$ cat config.mk
export PLATFORM = ihp-sg13g2
export DESIGN_NAME = sel_arbiter_flat
export DESIGN_NICKNAME = d
export VERILOG_FILES = /design/src/rtl/sel_pkg.sv /design/src/rtl/sel_arbiter_if.sv /design/src/rtl/Decoder.sv /design/src/rtl/sel_arbiter.sv /design/src/flat_wrapper.sv
export SDC_FILE = /design/constraint.sdc
export NUM_CORES = 1
export LEC_CHECK = 0
export BUFFER_PORTS_ARGS = -buffer_cell sg13g2_buf_1
export CELL_PAD_IN_SITES_DETAIL_PLACEMENT = 1
export CELL_PAD_IN_SITES_GLOBAL_PLACEMENT = 1
export CORE_MARGIN = 20
export CORE_UTILIZATION = 50
export DETAILED_ROUTE_END_ITERATION = 12
export PLACE_DENSITY = 0.95
export REMOVE_ABC_BUFFERS = 1
export SYNTH_ARGS = -nofsm -noshare
export SYNTH_HDL_FRONTEND = slang
export SYNTH_SLANG_ARGS = --single-unit
export TNS_END_PERCENT = 1
$ cat constraint.sdc
create_clock -name clk -period 2.93 [get_ports clk]
set_input_delay 0.1465 -clock clk [delete_from_list [all_inputs] [get_ports clk]]
set_output_delay 0.1465 -clock clk [all_outputs]
set_load 0.02 [all_outputs]
$ cat src/rtl/sel_pkg.sv
// Shared types, sizes and the round-robin search used by the select-bus arbiter.
// The search starts just after the previous owner and wraps around.
package sel_pkg;

    localparam int SEL_N      = 8;
    localparam int SEL_ADDR_W = 3;

    typedef enum logic [1:0] {
        IDLE  = 2'd0,
        GRANT = 2'd1,
        GAP   = 2'd2
    } sel_state_t;

    // First set bit of req found by scanning upward from last+1 with wraparound.
    // Callers only use the result when req is non-zero.
    function automatic logic [SEL_ADDR_W-1:0] rr_pick(
        input logic [SEL_N-1:0]      req,
        input logic [SEL_ADDR_W-1:0] last
    );
        logic [SEL_ADDR_W-1:0] idx;
        logic                  found;
        rr_pick = last;
        found   = 1'b0;
        for (int i = 1; i <= SEL_N; i++) begin
            idx = last + SEL_ADDR_W'(i);
            if (!found && req[idx]) begin
                rr_pick = idx;
                found   = 1'b1;
            end
        end
    endfunction

endpackage

$ cat src/rtl/sel_arbiter_if.sv
// Select-bus bundle between the requesters and the arbiter.
// The arbiter drives address/valid/grant/switch and samples req.
interface sel_arbiter_if;
    import sel_pkg::*;

    logic [SEL_N-1:0]      req;
    logic [SEL_ADDR_W-1:0] address;
    logic                  valid;
    logic [SEL_N-1:0]      grant;
    logic                  switch;

    modport master (
        input  req,
        output address,
        output valid,
        output grant,
        output switch
    );

    modport slave (
        output req,
        input  address,
        input  valid,
        input  grant,
        input  switch
    );

endinterface

$ cat src/rtl/Decoder.sv
// Address/valid to one-hot select decoder shared with the datapath.
// The output is all zero whenever valid is low.
module Decoder
    import sel_pkg::*;
(
    input  logic [SEL_ADDR_W-1:0] address,
    input  logic                  valid,
    output logic [SEL_N-1:0]      grant
);

    always_comb begin
        grant = '0;
        if (valid) begin
            grant[address] = 1'b1;
        end
    end

endmodule

$ cat src/rtl/sel_arbiter.sv
// Round-robin owner selection for the 8-way select bus, with hold-limit
// preemption and a one-cycle dead gap between consecutive owners.
module sel_arbiter
    import sel_pkg::*;
#(
    parameter int MAX_HOLD = 16
) (
    input  logic          clk,
    input  logic          rst,
    sel_arbiter_if.master bus
);

    localparam int HOLD_W_RAW = $clog2(MAX_HOLD + 1);
    localparam int HOLD_W     = (HOLD_W_RAW < 1) ? 1 : HOLD_W_RAW;
    localparam int LIM_INT    = (MAX_HOLD == 0) ? 0 : MAX_HOLD - 1;

    localparam logic [HOLD_W-1:0] HOLD_MAX = HOLD_W'(MAX_HOLD);
    localparam logic [HOLD_W-1:0] HOLD_LIM = HOLD_W'(LIM_INT);

    sel_state_t            state;
    logic [SEL_ADDR_W-1:0] address;
    logic [SEL_ADDR_W-1:0] last;
    logic                  valid;
    logic                  switch;
    logic [HOLD_W-1:0]     hold_cnt;

    logic [SEL_ADDR_W-1:0] pick;
    logic [SEL_N-1:0]      owner_mask;
    logic                  any_req;
    logic                  owner_drop;
    logic                  others_pending;
    logic                  preempt;

    assign pick           = rr_pick(bus.req, last);
    assign any_req        = |bus.req;
    assign owner_mask     = SEL_N'(1) << address;
    assign owner_drop     = ~bus.req[address];
    assign others_pending = |(bus.req & ~owner_mask);
    assign preempt        = (MAX_HOLD != 0) && (hold_cnt >= HOLD_LIM) && others_pending;

    // Owner sequencing; last is captured on leaving GRANT so the search at
    // the end of GAP starts just after the owner that was released.
    always_ff @(posedge clk or posedge rst) begin
        if (rst) begin
            state    <= IDLE;
            address  <= '0;
            last     <= SEL_ADDR_W'(SEL_N - 1);
            valid    <= 1'b0;
            switch   <= 1'b0;
            hold_cnt <= '0;
        end else begin
            case (state)
                IDLE, GAP: begin
                    if (any_req) begin
                        state    <= GRANT;
                        address  <= pick;
                        hold_cnt <= '0;
                        valid    <= 1'b1;
                        switch   <= 1'b1;
                    end else begin
                        state  <= IDLE;
                        valid  <= 1'b0;
                        switch <= 1'b0;
                    end
                end
                GRANT: begin
                    switch <= 1'b0;
                    if (hold_cnt != HOLD_MAX) begin
                        hold_cnt <= hold_cnt + HOLD_W'(1);
                    end
                    if (owner_drop || preempt) begin
                        state <= GAP;
                        valid <= 1'b0;
                        last  <= address;
                    end
                end
                default: begin
                    state  <= IDLE;
                    valid  <= 1'b0;
                    switch <= 1'b0;
                end
            endcase
        end
    end

    // Grant comes from the same decoder the datapath uses for its select.
    Decoder u_decoder (
        .address (address),
        .valid   (valid),
        .grant   (bus.grant)
    );

    assign bus.address = address;
    assign bus.valid   = valid;
    assign bus.switch  = switch;

endmodule

$ cat src/flat_wrapper.sv
// flat-port wrapper written by rule: the top's interface ports become plain ports
module sel_arbiter_flat import sel_pkg::*;
#(
    parameter int MAX_HOLD = 16
)
  (clk, rst, bus_req, bus_address, bus_valid, bus_grant, bus_switch);
  sel_arbiter_if bus_i ();
  input  logic clk;
  input  logic rst;
  input wire logic [$bits(bus_i.req)-1:0] bus_req;
  output wire logic [$bits(bus_i.address)-1:0] bus_address;
  output wire logic [$bits(bus_i.valid)-1:0] bus_valid;
  output wire logic [$bits(bus_i.grant)-1:0] bus_grant;
  output wire logic [$bits(bus_i.switch)-1:0] bus_switch;
  assign bus_i.req = bus_req;
  assign bus_address = bus_i.address;
  assign bus_valid = bus_i.valid;
  assign bus_grant = bus_i.grant;
  assign bus_switch = bus_i.switch;
  sel_arbiter #(.MAX_HOLD(MAX_HOLD)) u_core (.clk(clk), .rst(rst), .bus(bus_i));
endmodule
; ---- Yosys cells after proc, flatten, opt, wreduce, memory -nomap -nowiden
; Index checks and enable logic that the tools add are counted.
[classes]
reduce_logical = 25
addsub = 8
muxes = 46
n_eq_ne = 6
bitwise_logic = 3
n_lt_le_gt_ge = 11
shifts = 1
[op_table]
columns = operator, count
row1 = $lt A3 B4 Y1 const B, 9
row2 = $bmux W1 S3, 9
row3 = $mux W3, 8
row4 = $mux W1, 21
row5 = $reduce_or A8 Y1, 2
row6 = $add A3 B3 Y3 const B, 4
row7 = $mux W5, 2
row8 = $pmux W5 S2, 1
row9 = $logic_and A1 B1 Y1, 9
row10 = $and A8 B8 Y8, 1
row11 = $mux W8, 1
row12 = $not A8 Y8, 1
row13 = $shl A1 B3 Y8 const A, 1
row14 = $logic_not A1 Y1, 7
row15 = $add A3 B2 Y3 const B, 2
row16 = $ne A2 B1 Y1 const B, 3
row17 = $add A5 B1 Y5 const B, 1
row18 = $ge A5 B4 Y1 const B, 1
row19 = $ne A5 B5 Y1 const B, 1
row20 = $pmux W2 S2, 1
row21 = $reduce_and A2 Y1, 2
row22 = $add A3 B1 Y3 const B, 1
row23 = $demux W1 S3, 1
row24 = $ge A3 B1 Y1 const B, 1
row25 = 10 further kinds, 10
[word_totals]
register_bits = 15
in_bits = 10
word_cells = 106
output_inout_bits = 13

; ---- Depth between registers and ports, before layout
; Gate-level depths: netlist (run 1).
[depth]
ltp_word = 25
ltp_mapped = 10
depth_no_buf = 7

; ---- By module
; A second synthesis (run 1) with hierarchy kept.
[unflattened]
hier_cells = 198
area_unflattened_um2 = 2868.5
[modules_own_cells]
columns = module, instances, cells_per_inst, seq_area_each_um2, area_per_inst_um2
row1 = sel_arbiter, 1, 185, 685.8, 2748.7
row2 = Decoder, 1, 13, 0.0, 119.8

; ---- Worst setup path after synthesis (run 1)
; OpenSTA, ideal clock, no wires.
[synth_path]
kind = flip-flop to flip-flop
from = register u_core.last[0]
to = register u_core.address[1] (netlist: u_core.bus.address[1])
required_ns = 2.802
t_arrival_ns = 1.401
path_buffers = 1
stages_incl_launch_ff = 9
setup_slack_ns = 1.401
cell_sequence = dfrbpq_1 -> buf_16 -> mux2_2 -> mux4_1 -> or4_1 -> nor4_2 -> a221oi_1 -> xnor2_1 -> o21ai_1
[synth_via]
elab_chain_len = 25
[synth_lines]
columns = item, line_no
row1 = start: declaration, sel_arbiter.sv:22  ; logic [SEL_ADDR_W-1:0] last;
row2 = start signal: assignment, sel_arbiter.sv:47  ; last <= SEL_ADDR_W'(SEL_N - 1);
row3 = start signal: assignment, sel_arbiter.sv:74  ; last <= address;
row4 = $add A3 B1 Y3, sel_pkg.sv:25  ; idx = last + SEL_ADDR_W'(i);
row5 = $bmux W1 S3, sel_pkg.sv:26  ; if (!found && req[idx]) begin
row6 = $mux W1 (implied by the code), sel_pkg.sv:26
row7 = $mux W1, sel_pkg.sv:26
row8 = $logic_not A1 Y1, sel_pkg.sv:26
row9 = $logic_and A1 B1 Y1, sel_pkg.sv:26
row10 = $mux W1, sel_pkg.sv:26
row11 = $logic_not A1 Y1, sel_pkg.sv:26
row12 = [... 9 more ...], -
row13 = $logic_and A1 B1 Y1, sel_pkg.sv:26
row14 = $mux W1, sel_pkg.sv:26
row15 = $logic_not A1 Y1, sel_pkg.sv:26
row16 = $logic_and A1 B1 Y1, sel_pkg.sv:26
row17 = $mux W1, sel_pkg.sv:26
row18 = $logic_not A1 Y1, sel_pkg.sv:26
row19 = $logic_and A1 B1 Y1, sel_pkg.sv:26
row20 = $mux W3 *, sel_pkg.sv:26
row21 = end signal: assignment, sel_arbiter.sv:56  ; address <= pick;
row22 = end: declaration, sel_arbiter.sv:21  ; logic [SEL_ADDR_W-1:0] address;
; Mark *: on every way between the ends. The rest lies on a longest branch, timed or not. The select of a mux whose other input is x is not followed.
; A chain may end at the register's enable or synchronous reset.

; ---- Worst setup path in the final report (run 1)
; Ends and elaborated chain as after synthesis.

==> flow_results.org, run 1 <==
** Timing
- Headroom to the max-slew limit came out at 89.0%.
- Setup TNS Final :: 0 ns
- The max-fanout violation count is 0.
- Setup repair after global routing left no endpoint under its margin.
- At the pin with the least slew margin, the transition time is 0.277 ns.
- Post-route clock skew :: 0.00927 ns
- Setup Viol. Count Final :: 0
- The clock period could shrink to 1.92 ns.
- Max-slew violation count :: 0
- Hold timing on the final database bottoms out at a slack of 0.301 ns.
- Final Hold Violating Endpoints :: 0
- Final worst path period share :: 65.5%
- Peak clock frequency supported by timing :: 521 MHz

** Cells and area
- Proportion of layout cells with a drive suffix above 1 :: 4.15%
- 0 antenna diodes ended up in the layout.
- The sequential cells in the finished layout cover a total of 686 sq um.
- Fill cells in the final layout number 449.
- Number of nets in the finished design :: 253
- Compared with the post-synthesis result, the final layout area differs by 0.762%.
- Total area of multi-input combinational cells :: 2010 sq um

** Logic synthesis
- After technology mapping, the gate count stands at 213.
- Syn Std Cell Area :: 3100 sq um
- Summing the sequential cell areas from Yosys gives 22.1% of the chip area.
- Synth Register Bits :: 14
- Syn_area_per_cell :: 14.5 sq um
- In the synthesized netlist the dominant register cell turns out to be sg13g2_dfrbpq_1.
- Number of distinct library cell variants in the gate-level netlist after synthesis :: 31
- For this run, the number of Yosys warnings is 1.

** Global route
- Combined global-route utilization of all metal layers :: 6.76%
- Global routing finished with a remaining overflow of 0.
- Via count of the first global-routing pass :: 1689
- Maximum number of pins on one net before global-route repair :: 9
- The first global-routing pass estimated 10.9 mm of wire.
- Antenna violations before repair :: 0

** Status
- The flow ran to the end, and the final reports show no timing, DRC or antenna violations.

** Die
- Area of the die :: 14100 sq um
- Area of the placeable core :: 5910 sq um
- The floorplan has 20 rows.
- Number of tapcells :: 0
- Effective utilization at floorplan :: 52.4%
- The floorplan step set the die height to 119 um.
- Die width :: 119 um
- Pin placement for this block handled 23 I/O pins.

** Routing
- Dividing the detail-routed wire length by the instance count gives 28.3 um.
- Post-detailed-route count of antenna-violating nets :: 0
- Detailed-route via count :: 1616
- After detailed routing, the number of remaining DRC violations is 0.
- Metal2 routed wirelength after detailed routing :: 3.81 mm
- Summed over all nets, wire length on Metal4 after detailed routing comes to 77 um.
- For this block, the routed nets add up to 6.82 mm of wire.
- First-pass detailed-route iteration total :: 4
- Average vias per placed instance :: 6.71
- Number of design-rule violations left by the first detailed-router iteration :: 74
- Wire segments on Metal3 add up to 2.94 mm in the final route.

** Critical path
- Category of the worst setup path launch point :: register
- Critical Path RT :: 2.99 ns
- The worst setup path is of the reg -> reg kind.
- Worst-path fanout max :: 8
- Critical path data arrival time :: 1.98 ns
- STA classifies the critical path endpoint as a register.

** CTS
- Post-CTS setup buffer count :: 0
- Root Driver :: sg13g2_buf_4
- TritonCTS built the clock tree.
- Number of buffers added by the clock tree synthesis step :: 3
- Source-to-sink clock delay at the later pin of the worst-skew pair :: 0.18 ns
- The clock net in this run drives a total of 14 sinks.
- Clock-pin slew was measured on the worst setup and hold paths at 0.06 ns.
- Number of cells upsized or downsized after cts :: 0
- Number of hold buffers added after CTS :: 0
- H-Tree Depth :: 1
- Clk buf depth :: 2

** Pwr
- In this run the static leakage power is 160 nW.
- The design draws 1.53 mW.
- Maximum VDD drop :: 3.58 mV
- Power spread over the standard cell area amounts to 492 nW/um^2.

** Placement
- Buffers placed on the I/O ports in this run total 22.
- The congestion estimate from routability-driven global placement came to 0.489.
- Half-perimeter wire length after placement :: 5.56 mm

** Min path
- Class of the tightest hold or removal check :: in -> async

** Run
- Number of maximum-capacitance constraint violations :: 0
[cells in the final DEF, fill, tap and decap left out]
| cell | n |
|---|---|
| sg13g2_nand4_1 | 2 |
| sg13g2_mux4_1 | 8 |
| sg13g2_mux2_2 | 5 |
| sg13g2_nor4_1 | 2 |
| sg13g2_and2_1 | 4 |
| sg13g2_xnor2_1 | 5 |
| sg13g2_a21oi_1 | 5 |
| sg13g2_and4_1 | 3 |
| sg13g2_and4_2 | 1 |
| sg13g2_buf_1 | 40 |
| sg13g2_nand3b_1 | 4 |
| sg13g2_or3_1 | 2 |
| sg13g2_buf_4 | 3 |
| sg13g2_nand2b_1 | 5 |
| sg13g2_a21o_1 | 6 |
| sg13g2_a22oi_1 | 8 |
| sg13g2_nor4_2 | 1 |
| sg13g2_nor3_1 | 7 |
| sg13g2_nor2_1 | 27 |
| sg13g2_or4_1 | 2 |
| sg13g2_xor2_1 | 1 |
| sg13g2_a221oi_1 | 3 |
| sg13g2_nand3_1 | 7 |
| sg13g2_mux2_1 | 13 |
| sg13g2_nor2b_1 | 5 |
| sg13g2_o21ai_1 | 23 |
| sg13g2_or2_1 | 5 |
| sg13g2_nand2_1 | 13 |
| sg13g2_inv_1 | 17 |
| sg13g2_dfrbpq_1 | 14 |
[final cells by class]
type	instances	share of cell area, %
Sequential cell	14	22.0
Inverter	17	2.97
Multi-Input combinational cell	167	64.4
Clock buffer	3	1.40
Timing Repair Buffer	40	9.30
[worst paths after layout]
kind                                                start  slack, ns  cells past startpoint                                 to
max                            u_core.last[0]$_DFFE_PP1P_       1.01                      8  u_core.bus.address[1]$_DFFE_PP0P_
min in group clk           u_core.hold_cnt[3]$_DFFE_PP0P_       0.31                      2     u_core.hold_cnt[3]$_DFFE_PP0P_
min                                                   rst       0.30                      2     u_core.hold_cnt[1]$_DFFE_PP0P_
min reg2reg                u_core.hold_cnt[3]$_DFFE_PP0P_       0.31                      2     u_core.hold_cnt[3]$_DFFE_PP0P_
max reg2reg                    u_core.last[0]$_DFFE_PP1P_       1.01                      8  u_core.bus.address[1]$_DFFE_PP0P_
max in group asynchronous                             rst       2.27                      3        u_core.state[0]$_DFFE_PP0P_
[critical path, cell delays in order, from the launching register on]
cell and delay, ns:
sg13g2_dfrbpq_1 0.27, sg13g2_buf_1 0.22, sg13g2_mux2_2 0.26, sg13g2_mux4_1 0.25
sg13g2_or4_1 0.24, sg13g2_nor4_2 0.20, sg13g2_a221oi_1 0.15, sg13g2_xnor2_1 0.12
sg13g2_o21ai_1 0.09
[flip-flops by register name, summed over array words and instances (netlist names)]
| register | cells |
|---|---|
| u_core.hold_cnt | 5 |
| u_core.bus.address | 3 |
| u_core.last | 3 |
| u_core.state | 2 |
| u_core.bus.switch | 1 |
[Yosys cell counts, drive strengths merged (4+ instances only)]
cell	instances	area share, %
a21o	6	2.5
a21oi	5	1.5
a22oi	8	2.8
and2	4	1.2
and4	4	1.9
buf	15	10
dfrbpq	14	22
inv	17	3.0
mux2	18	11
mux4	8	9.8
nand2	13	3.0
nand2b	5	1.5
nand3	7	2.1
nand3b	4	1.6
nor2	27	6.3
nor2b	5	1.5
nor3	7	2.1
o21ai	23	6.7
or2	5	1.5
xnor2	5	2.3
[report_power, final]
| part | internal [mW] | switching (mW) |
|---|---|---|
| Sequential | 0.370 | 0.0647 |
| Clock | 0.0380 | 0.0439 |
| Combinational | 0.465 | 0.552 |
| Total | 0.873 | 0.661 |
[logic make-up (layout without fill, tap and decap cells)]
group | Yosys count | after routing | synth area share [%]
multiplexers | 26 | 26 | 20.7
buffers and inverters | 32 | 60 | 13.0
XOR/XNOR | 6 | 6 | 2.81
AND/OR/NAND/NOR | 90 | 90 | 26.5
flip-flops | 14 | 14 | 22.1
AO/OA/AOI/OAI | 45 | 45 | 14.9
[metal layers]
layer   share of wire (%)  track usage, %
Metal5                  0               0
Metal3                 43            9.97
Metal2                 56            17.9
Metal4                1.1           0.239
[through the flow]
stage	cell area, sq um	cells	util (%)	setup slack [ns]
floorplan	2790	198	-	1.16
global route	3120	241	52.8	0.879
detailed placement	3080	238	52.0	1.04
CTS	3120	241	52.8	1.02
finish	3120	241	52.8	1.01
global placement	3080	238	52.0	1.14
Power figures use the tool's default switching activity.
==> run 2, diff against run 1 <==
--- a/config.mk
+++ b/config.mk
@@ -9,9 +9,9 @@
 export CELL_PAD_IN_SITES_DETAIL_PLACEMENT = 1
 export CELL_PAD_IN_SITES_GLOBAL_PLACEMENT = 1
 export CORE_MARGIN = 20
-export CORE_UTILIZATION = 50
+export CORE_UTILIZATION = 47
 export DETAILED_ROUTE_END_ITERATION = 12
-export PLACE_DENSITY = 0.95
+export PLACE_DENSITY = 0.93
 export REMOVE_ABC_BUFFERS = 1
 export SYNTH_ARGS = -nofsm -noshare
 export SYNTH_HDL_FRONTEND = slang
==> constraint.sdc (replaced) <==
create_clock -name clk -period 1.91 [get_ports clk]
set_input_delay 0.0955 -clock clk [delete_from_list [all_inputs] [get_ports clk]]
set_output_delay 0.0955 -clock clk [all_outputs]
set_load 0.02 [all_outputs]
==> flow_results.org, run 2 (synthesis results as in run 1) <==
** Status
- The run finished with clean final reports.

** Timing
- Setup Viol. Count Final :: 0 (unchanged)
- Max-slew headroom :: 88.8% (-0.16 points)
- The final worst-path setup slack is 0.124 ns (-0.886 ns).
- The transition at the pin with the smallest max-transition slack is 0.281 ns (+0.00389 ns).
- The maximum clock skew at final layout was 0.00692 ns (-0.00236 ns).
- Setup repair after global routing missed its margin :: no
- The max-fanout violation count is 0 (unchanged).
- Peak clock frequency supported by timing :: 560 MHz (+7.5%)
- The hold violation total from the final report came to 0 (unchanged).
- The portion of the clock cycle consumed by the worst path in the final layout came to 93.5% (+28 points).
- The minimum clock period came to 1.79 ns (-0.134 ns).
- Max-slew violation count :: 0 (unchanged)
- Setup TNS Final :: 0 ns (unchanged)

** Critical path
- Category of the worst setup path launch point :: register
- The delay of the slowest cell on the worst path is 0.31 ns (+0.04 ns).
- Classification of the worst setup path :: reg -> reg
- Critical path data arrival time :: 1.84 ns (-0.14 ns)
- FF-to-FF path depth :: 7 (-1)
- Traced cell by cell, the critical path runs through mux2_2 -> mux4_1 -> or4_1 -> nor4_2 -> a221oi_1 -> xnor2_1 -> o21ai_1.
- STA classifies the critical path endpoint as a register.
- Flop-to-flop setup slack :: 0.12 ns (-0.89 ns)
- Critical Path RT :: 1.97 ns (-1.02 ns)
- Reg-to-reg startpoint :: u_core.last[0]$_DFFE_PP1P_
- Highest-delay cell along the critical path :: sg13g2_dfrbpq_1
- Worst-path fanout max :: 7 (-1)
- The endpoint identified for the worst register-to-register timing path is u_core.bus.address[1]$_DFFE_PP0P_.
- Critical Path Source :: u_core.last[0]$_DFFE_PP1P_

** Die
- The die area came to 14700 sq um (+4.2%).
- Number of tapcells :: 0 (unchanged)
- Area of the placeable core :: 6100 sq um (+3.1%)
- The starting utilization of the core area came to 50.8% (-1.6 points).
- Die width :: 121 um (+2.1%)
- The vertical extent of the die was 121 um (+2.1%).
- The count of standard-cell rows came to 20 (unchanged).
- The total I/O pin count came to 23 (unchanged).

** Pwr
- Leakage power total :: 170 nW (+6.2%)
- The maximum VDD drop came to 6.39 mV (+78%).
- The power density over the cells came to 759 nW/um^2 (+54%).
- The overall power after layout was 2.38 mW (+55%).

** Routing
- The number of vias in the routed layout was 1649 (+2.0%).
- Metal2 routed wirelength after detailed routing :: 3.67 mm (-3.6%)
- The number of iterations in the first detailed-routing pass was 4 (unchanged).
- The total length of routed Metal3 wires is 2.92 mm (-0.55%).
- Post-detailed-route count of antenna-violating nets :: 0 (unchanged)
- Average vias per placed instance :: 6.79 (+1.2%)
- The final wirelength is 6.96 mm (+2.1%).
- The post-detailed-route DRC marker count was 0 (unchanged).
- Final routed wire length divided by cell count :: 28.7 um (+1.2%)
- The number of design-rule violations left by the first detailed-router iteration came to 152 (+110%).
- Metal4 wire len :: 372 um (+380%)

** Cells and area
- Layout overhead on the synthesized area :: 1.35%
- Largest registers :: u_core.hold_cnt x5, u_core.bus.address x3, u_core.last x3
- Antenna cell count :: 0 (unchanged)
- The final layout net count is 255 (+0.79%).
- Leading cell type in the layout, fill and taps excluded :: sg13g2_buf_1
- Flip-flop count of the largest register after layout :: 5 (unchanged)
- The proportion of layout cells with a drive suffix above 1 was 4.94% (+0.79 points).
- Counting flops per register, the top entry is u_core.hold_cnt.
- The number of filler instances in the final layout is 462 (+2.9%).
- Most frequent cells in the layout :: sg13g2_buf_1 (40), sg13g2_nor2_1 (27), sg13g2_o21ai_1 (23)

** Placement
- The pre-CTS worst setup slack is 0.169 ns (-0.871 ns).
- The total of buffers placed on input and output ports is 22 (unchanged).
- GP Congestion :: 0.499 (+2.1%)
- The placed wire-length estimate after detailed placement came to 5.65 mm (+1.6%).

** CTS
- Clock slew seen by the registers of the worst setup and hold paths :: 0.06 ns (about the same)
- Number of buffers added by the clock tree synthesis step :: 3 (unchanged)
- The post-CTS repair timing setup buffer count is 0 (unchanged).
- Sinks on the clock net :: 14 (unchanged)
- H-Tree Depth :: 1 (unchanged)
- Root Driver :: sg13g2_buf_4
- The worst-skew pair later-pin latency was 0.18 ns (about the same).
- TritonCTS built the clock tree.
- Clk buf depth :: 2 (unchanged)

** Run
- The max-cap check violation count came to 0 (unchanged).

** Global route
- Maximum number of pins on one net before global-route repair :: 9 (unchanged)
- Remaining Overflow, GRT :: 0 (unchanged)
- The aggregate global-route resource usage was 6.78% (+0.012 points).
- The wire length of the first global-routing pass is 11.2 mm (+2.6%).
- Via count of the first global-routing pass :: 1681 (-0.47%)
- The number of antenna violations at the first check in global routing was 0 (unchanged).

** Min path
- The tightest min-delay check is of the in -> async type.
run 2: cell types whose count changed in the layout (fill, tap and decap cells not counted):
cell	before	now
sg13g2_buf_2	0	2
run 2: layout make-up:
| class | instances | area, sq um | area share (%) |
|---|---|---|---|
| timing repair buffer | 42 | 308 | 9.83 |
| sequential | 14 | 686 | 21.8 |
| inverter | 17 | 92.5 | 2.95 |
| multi-input combinational | 167 | 2010 | 64.0 |
| clock buffer | 3 | 43.5 | 1.39 |
run 2: worst max-delay path by stage:
stage,to,slack [ns],depth (start not counted)
finish,u_core.bus.address[1]$_DFFE_PP0P_,0.12,7
global route,u_core.bus.address[1]$_DFFE_PP0P_,0.04,7
CTS,u_core.bus.address[1]$_DFFE_PP0P_,0.12,9
detailed placement,u_core.bus.address[2]$_DFFE_PP0P_,0.17,8
global placement,u_core.bus.address[1]$_DFFE_PP0P_,0.30,7
floorplan,u_core.bus.address[1]$_DFFE_PP0P_,0.14,7
run 2: stage by stage:
| step | cell area, sq um | hold WS, ns | std cells | utilization [%] |
|---|---|---|---|---|
| 6_report | 3140 | 0.241 | 243 | 51.5 |
| 5_1_grt | 3140 | 0.258 | 243 | 51.5 |
| 4_1_cts | 3140 | 0.243 | 243 | 51.5 |
| 3_5_place_dp | 3090 | 0.308 | 240 | 50.7 |
| 3_3_place_gp | 3090 | 0.297 | 240 | 50.7 |
| 2_1_floorplan | 2790 | 0.274 | 198 | - |
run 2: power by group:
part	internal, mW	switching [mW]
Sequential	0.568	0.101
Clock	0.0582	0.0683
Combinational	0.723	0.865
run 2: per-layer routing:
layer / GRT usage [%] / share of wire, % / vias to the layer above
Metal2: 18.4 / 53 / 747
Metal5: 0 / 0 / -
Metal1: - / - / 839
Metal3: 9.60 / 42 / 63
Metal4: 0.296 / 5.3 / 0
run 2: timing repair:
item	4_1_cts	5_1_grt
endpoints found under the setup margin	0	2
resized for setup	0	1
hold buffers	0	0
run 2: worst max-delay path, delay by kind of cell, from the launching register on:
family / cells / cell delay, ns
AO/OA/AOI/OAI: 2 / 0.27
XOR/XNOR: 1 / 0.12
flip-flops: 1 / 0.31
multiplexers: 2 / 0.51
AND/OR/NAND/NOR: 2 / 0.45
==> run 3, diff against run 2 <==
--- a/config.mk
+++ b/config.mk
@@ -15,5 +15,6 @@
 export REMOVE_ABC_BUFFERS = 1
 export SYNTH_ARGS = -nofsm -noshare
 export SYNTH_HDL_FRONTEND = slang
+export SYNTH_HIERARCHICAL = 1
 export SYNTH_SLANG_ARGS = --single-unit
 export TNS_END_PERCENT = 1
==> flow_results.org, run 3 <==
** Logic synthesis
- Top cells by area in the synthesized netlist :: sg13g2_dfrbpq_1 (24%), sg13g2_mux4_1 (12%), sg13g2_mux2_1 (11%)
- Register area share after synthesis :: 23.9% (+1.8 points)
- The synthesized instance count came to 198 (-7.0%).
- Post-synthesis simple-gate area fraction :: 25.0% (-1.5 points)
- Complex-gate fraction of the synthesized area :: 16.6% (+1.7 points)
- The number of flip-flops and latches in the synthesized netlist is 14 (unchanged).
- The largest total area in the synthesized netlist belongs to sg13g2_dfrbpq_1.
- Warnings, synthesis :: 5 (+4)
- Syn_area_per_cell :: 14.5 sq um (-0.36%)
- The mux cell area share after synthesis came to 23.3% (+2.7 points).
- After synthesis, the largest family of logic cells by area is simple AND/OR/NAND/NOR gates.
- Among all flip-flop cells after synthesis, the most frequent one is sg13g2_dfrbpq_1.
- The synthesized cell area was 2870 sq um (-7.4%).
- By instance count, the leading cell after synthesis is sg13g2_o21ai_1.
- XOR/XNOR share of the synthesized area :: 2.02% (-0.79 points)
- Number of distinct library cell variants in the gate-level netlist after synthesis :: 35 (+13%)
- The commonest cells after synthesis are sg13g2_o21ai_1 (24), sg13g2_mux2_1 (18), sg13g2_nand2_1 (15), sg13g2_nor2_1 (15), sg13g2_dfrbpq_1 (14).
- Area fraction of the dominant cell type after synthesis :: 23.9% (+1.8 points)

** Global route
- Antenna violations before repair :: 0 (unchanged)
- The largest net degree at the start of global routing is 9 (unchanged).
- Combined global-route utilization of all metal layers :: 6.33% (-0.45 points)
- The wire length of the first global-routing pass was 10.2 mm (-8.3%).
- The number of global-route vias before repair came to 1597 (-5.0%).
- The total congestion overflow after global routing was 0 (unchanged).

** Die
- Num rows :: 19 (-5.0%)
- The vertical extent of the die is 118 um (-2.5%).
- Effective utilization at floorplan :: 51.4% (+0.56 points)
- Die width :: 118 um (-2.5%)
- The number of well taps came to 0 (unchanged).
- IO Pins :: 23 (unchanged)
- The placeable core region came to 5580 sq um (-8.4%).
- The die area was 14000 sq um (-5.0%).

** Timing
- The portion of the clock cycle consumed by the worst path in the final layout came to 83.6% (-10 points).
- The max-fanout violation count came to 0 (unchanged).
- Setup repair after global routing left no endpoint under its margin.
- Final Hold Violating Endpoints :: 0 (unchanged)
- Max-slew headroom :: 87.2% (-1.7 points)
- Post-layout minimum cycle time :: 1.60 ns (-0.190 ns)
- The transition at the pin with the smallest max-transition slack is 0.322 ns (+0.0414 ns).
- The number of max-slew violations in the final report was 0 (unchanged).
- Setup Viol. Count Final :: 0 (unchanged)
- The top achievable clock speed was 627 MHz (+12%).
- Setup TNS Final :: 0 ns (unchanged)
- Post-route clock skew :: 0.00669 ns (-0.000232 ns)
- The final hold slack came to 0.260 ns (+0.0185 ns).

** CTS
- The worst-case clock buffer depth was 2 (unchanged).
- Clock slew seen by the registers of the worst setup and hold paths :: 0.05 ns (about the same)
- The worst-skew pair later-pin latency came to 0.18 ns (about the same).
- Number of cells upsized or downsized after cts :: 0 (unchanged)
- The cell sitting at the root of the clock tree is a sg13g2_buf_4.
- The total number of clock tree sinks was 14 (unchanged).
- Number of hold buffers added after CTS :: 0 (unchanged)
- The CTS buffer count came to 3 (unchanged).
- The CTS H-tree depth was 1 (unchanged).
- The post-CTS repair timing setup buffer count is 0 (unchanged).
- TritonCTS built the clock tree.

** Critical path
- End of the worst register-to-register path :: u_core/bus.address[1]$_DFFE_PP0P_
- Type of destination of the critical path :: register
- Critical path data arrival time :: 1.65 ns (-0.19 ns)
- Crit-path cells :: buf_1 -> mux2_1 -> mux4_1 -> nor2_2 -> nor2b_2 -> and3_1 -> nor4_1 -> nand3b_1
- FF-to-FF path depth :: 8 (+1)
- Highest-delay cell along the critical path :: sg13g2_dfrbpq_1
- Worst-path fanout max :: 7 (unchanged)
- Flop-to-flop setup slack :: 0.31 ns (+0.19 ns)
- Category of the worst setup path launch point :: register
- The worst setup path is of the reg -> reg kind.
- The delay of the slowest cell on the worst path came to 0.30 ns (about the same).
- Critical Path RT :: 1.96 ns (about the same)
- Reg-to-reg startpoint :: u_core/last[0]$_DFFE_PP1P_

** Routing
- The post-route antenna net violation count is 0 (unchanged).
- Detailed-route via count :: 1576 (-4.4%)
- Average vias per placed instance :: 6.85 (+0.98%)
- Total Wirelength :: 6.31 mm (-9.4%)
- Number of design-rule violations left by the first detailed-router iteration :: 60 (-61%)
- First-pass detailed-route iteration total :: 4 (unchanged)
- DRC violations left :: 0 (unchanged)
- Final routed wire length divided by cell count :: 27.4 um (-4.3%)

** Placement
- The routability congestion estimate is 0.518 (+3.8%).
- The total of buffers placed on input and output ports came to 22 (unchanged).
- The placed wire-length estimate after detailed placement is 5.23 mm (-7.6%).
- Placement Cell Area :: 3010 sq um (-2.8%)

** Cells and area
- Layout overhead on the synthesized area :: 6.39%
- The final design instance area without fill is 3050 sq um (-2.8%).
- The final design utilization is 54.6% (+3.2 points).
- The proportion of layout cells with a drive suffix above 1 was 4.35% (-0.59 points).
- Leaving out fill and tap cells, the most frequent cell in the layout is sg13g2_buf_1.
- Largest registers :: u_core/hold_cnt x5, u_core/bus.address x3, u_core/last x3
- Number of nets in the finished design :: 242 (-5.1%)
- The flip-flop count of the largest register after layout is 5 (unchanged).
- Register bank with the most flops :: u_core/hold_cnt
- Most frequent cells in the layout :: sg13g2_buf_1 (43), sg13g2_o21ai_1 (24), sg13g2_mux2_1 (18)
- The number of inserted diodes was 0 (unchanged).
- Filler cells :: 417 (-9.7%)

** Pwr
- Maximum VDD drop :: 4.93 mV (-23%)
- Leakage power total :: 145 nW (-15%)
- The overall power after layout is 2.27 mW (-4.7%).
- The power density over the cells came to 745 nW/um^2 (-1.9%).

** Min path
- In this run the worst hold path is classified as in -> async.

** Status
- The flow ran to the end, and the final reports show no timing, DRC or antenna violations.

** Run
- Number of maximum-capacitance constraint violations :: 0 (unchanged)
[run 3: worst max-delay path, delay by kind of cell (launching register included)]
kind	cells	cell delay, ns
buffers and inverters	1	0.19
flip-flops	1	0.30
multiplexers	2	0.47
AND/OR/NAND/NOR	5	0.52
[run 3: final cells by class]
class / instances / area (sq um) / area share, %
clock buffers: 3 / 43.5 / 1.43
inverters: 12 / 67.1 / 2.20
multi-input cells: 157 / 1920 / 62.9
flip-flops and latches: 14 / 686 / 22.5
repair buffers: 44 / 336 / 11.0
[run 3: worst max path at each step]
stage                               startpoint                                end  slack (ns)  cells past startpoint
finish              u_core/last[0]$_DFFE_PP1P_  u_core/bus.address[1]$_DFFE_PP0P_        0.31                      8
global route        u_core/last[0]$_DFFE_PP1P_  u_core/bus.address[1]$_DFFE_PP0P_        0.22                      8
CTS                 u_core/last[0]$_DFFE_PP1P_  u_core/bus.address[1]$_DFFE_PP0P_        0.33                      8
detailed placement  u_core/last[0]$_DFFE_PP1P_  u_core/bus.address[1]$_DFFE_PP0P_        0.36                      8
global placement    u_core/last[0]$_DFFE_PP1P_  u_core/bus.address[1]$_DFFE_PP0P_        0.43                      8
floorplan           u_core/last[0]$_DFFE_PP1P_  u_core/bus.address[1]$_DFFE_PP0P_        0.33                      7
[run 3: per-stage QoR]
| stage | worst slack (ns) | instances |
|---|---|---|
| global placement | 0.425 | 227 |
| finish | 0.314 | 230 |
| floorplan | 0.327 | 183 |
| global route | 0.217 | 230 |
| detailed placement | 0.363 | 227 |
| CTS | 0.331 | 230 |
[run 3: cell families after synthesis]
group                  after synthesis
AO/OA/AOI/OAI                       46
XOR/XNOR                             4
buffers and inverters               27
flip-flops                          14
multiplexers                        27
AND/OR/NAND/NOR                     80
[run 3: report_power, final]
group	internal, mW	switching (mW)
clock network	0.0581	0.0610
logic	0.705	0.759
registers	0.569	0.121
total	1.33	0.941
[run 3: per-layer routing]
layer | global-route usage (%) | part of all wire (%) | vias to the layer above | wire [um]
Metal5 | 0 | 0 | - | 0
Metal2 | 17.4 | 56 | 755 | 3560
Metal1 | - | - | 791 | -
Metal3 | 9.03 | 41 | 30 | 2610
Metal4 | 0 | 2.1 | 0 | 135
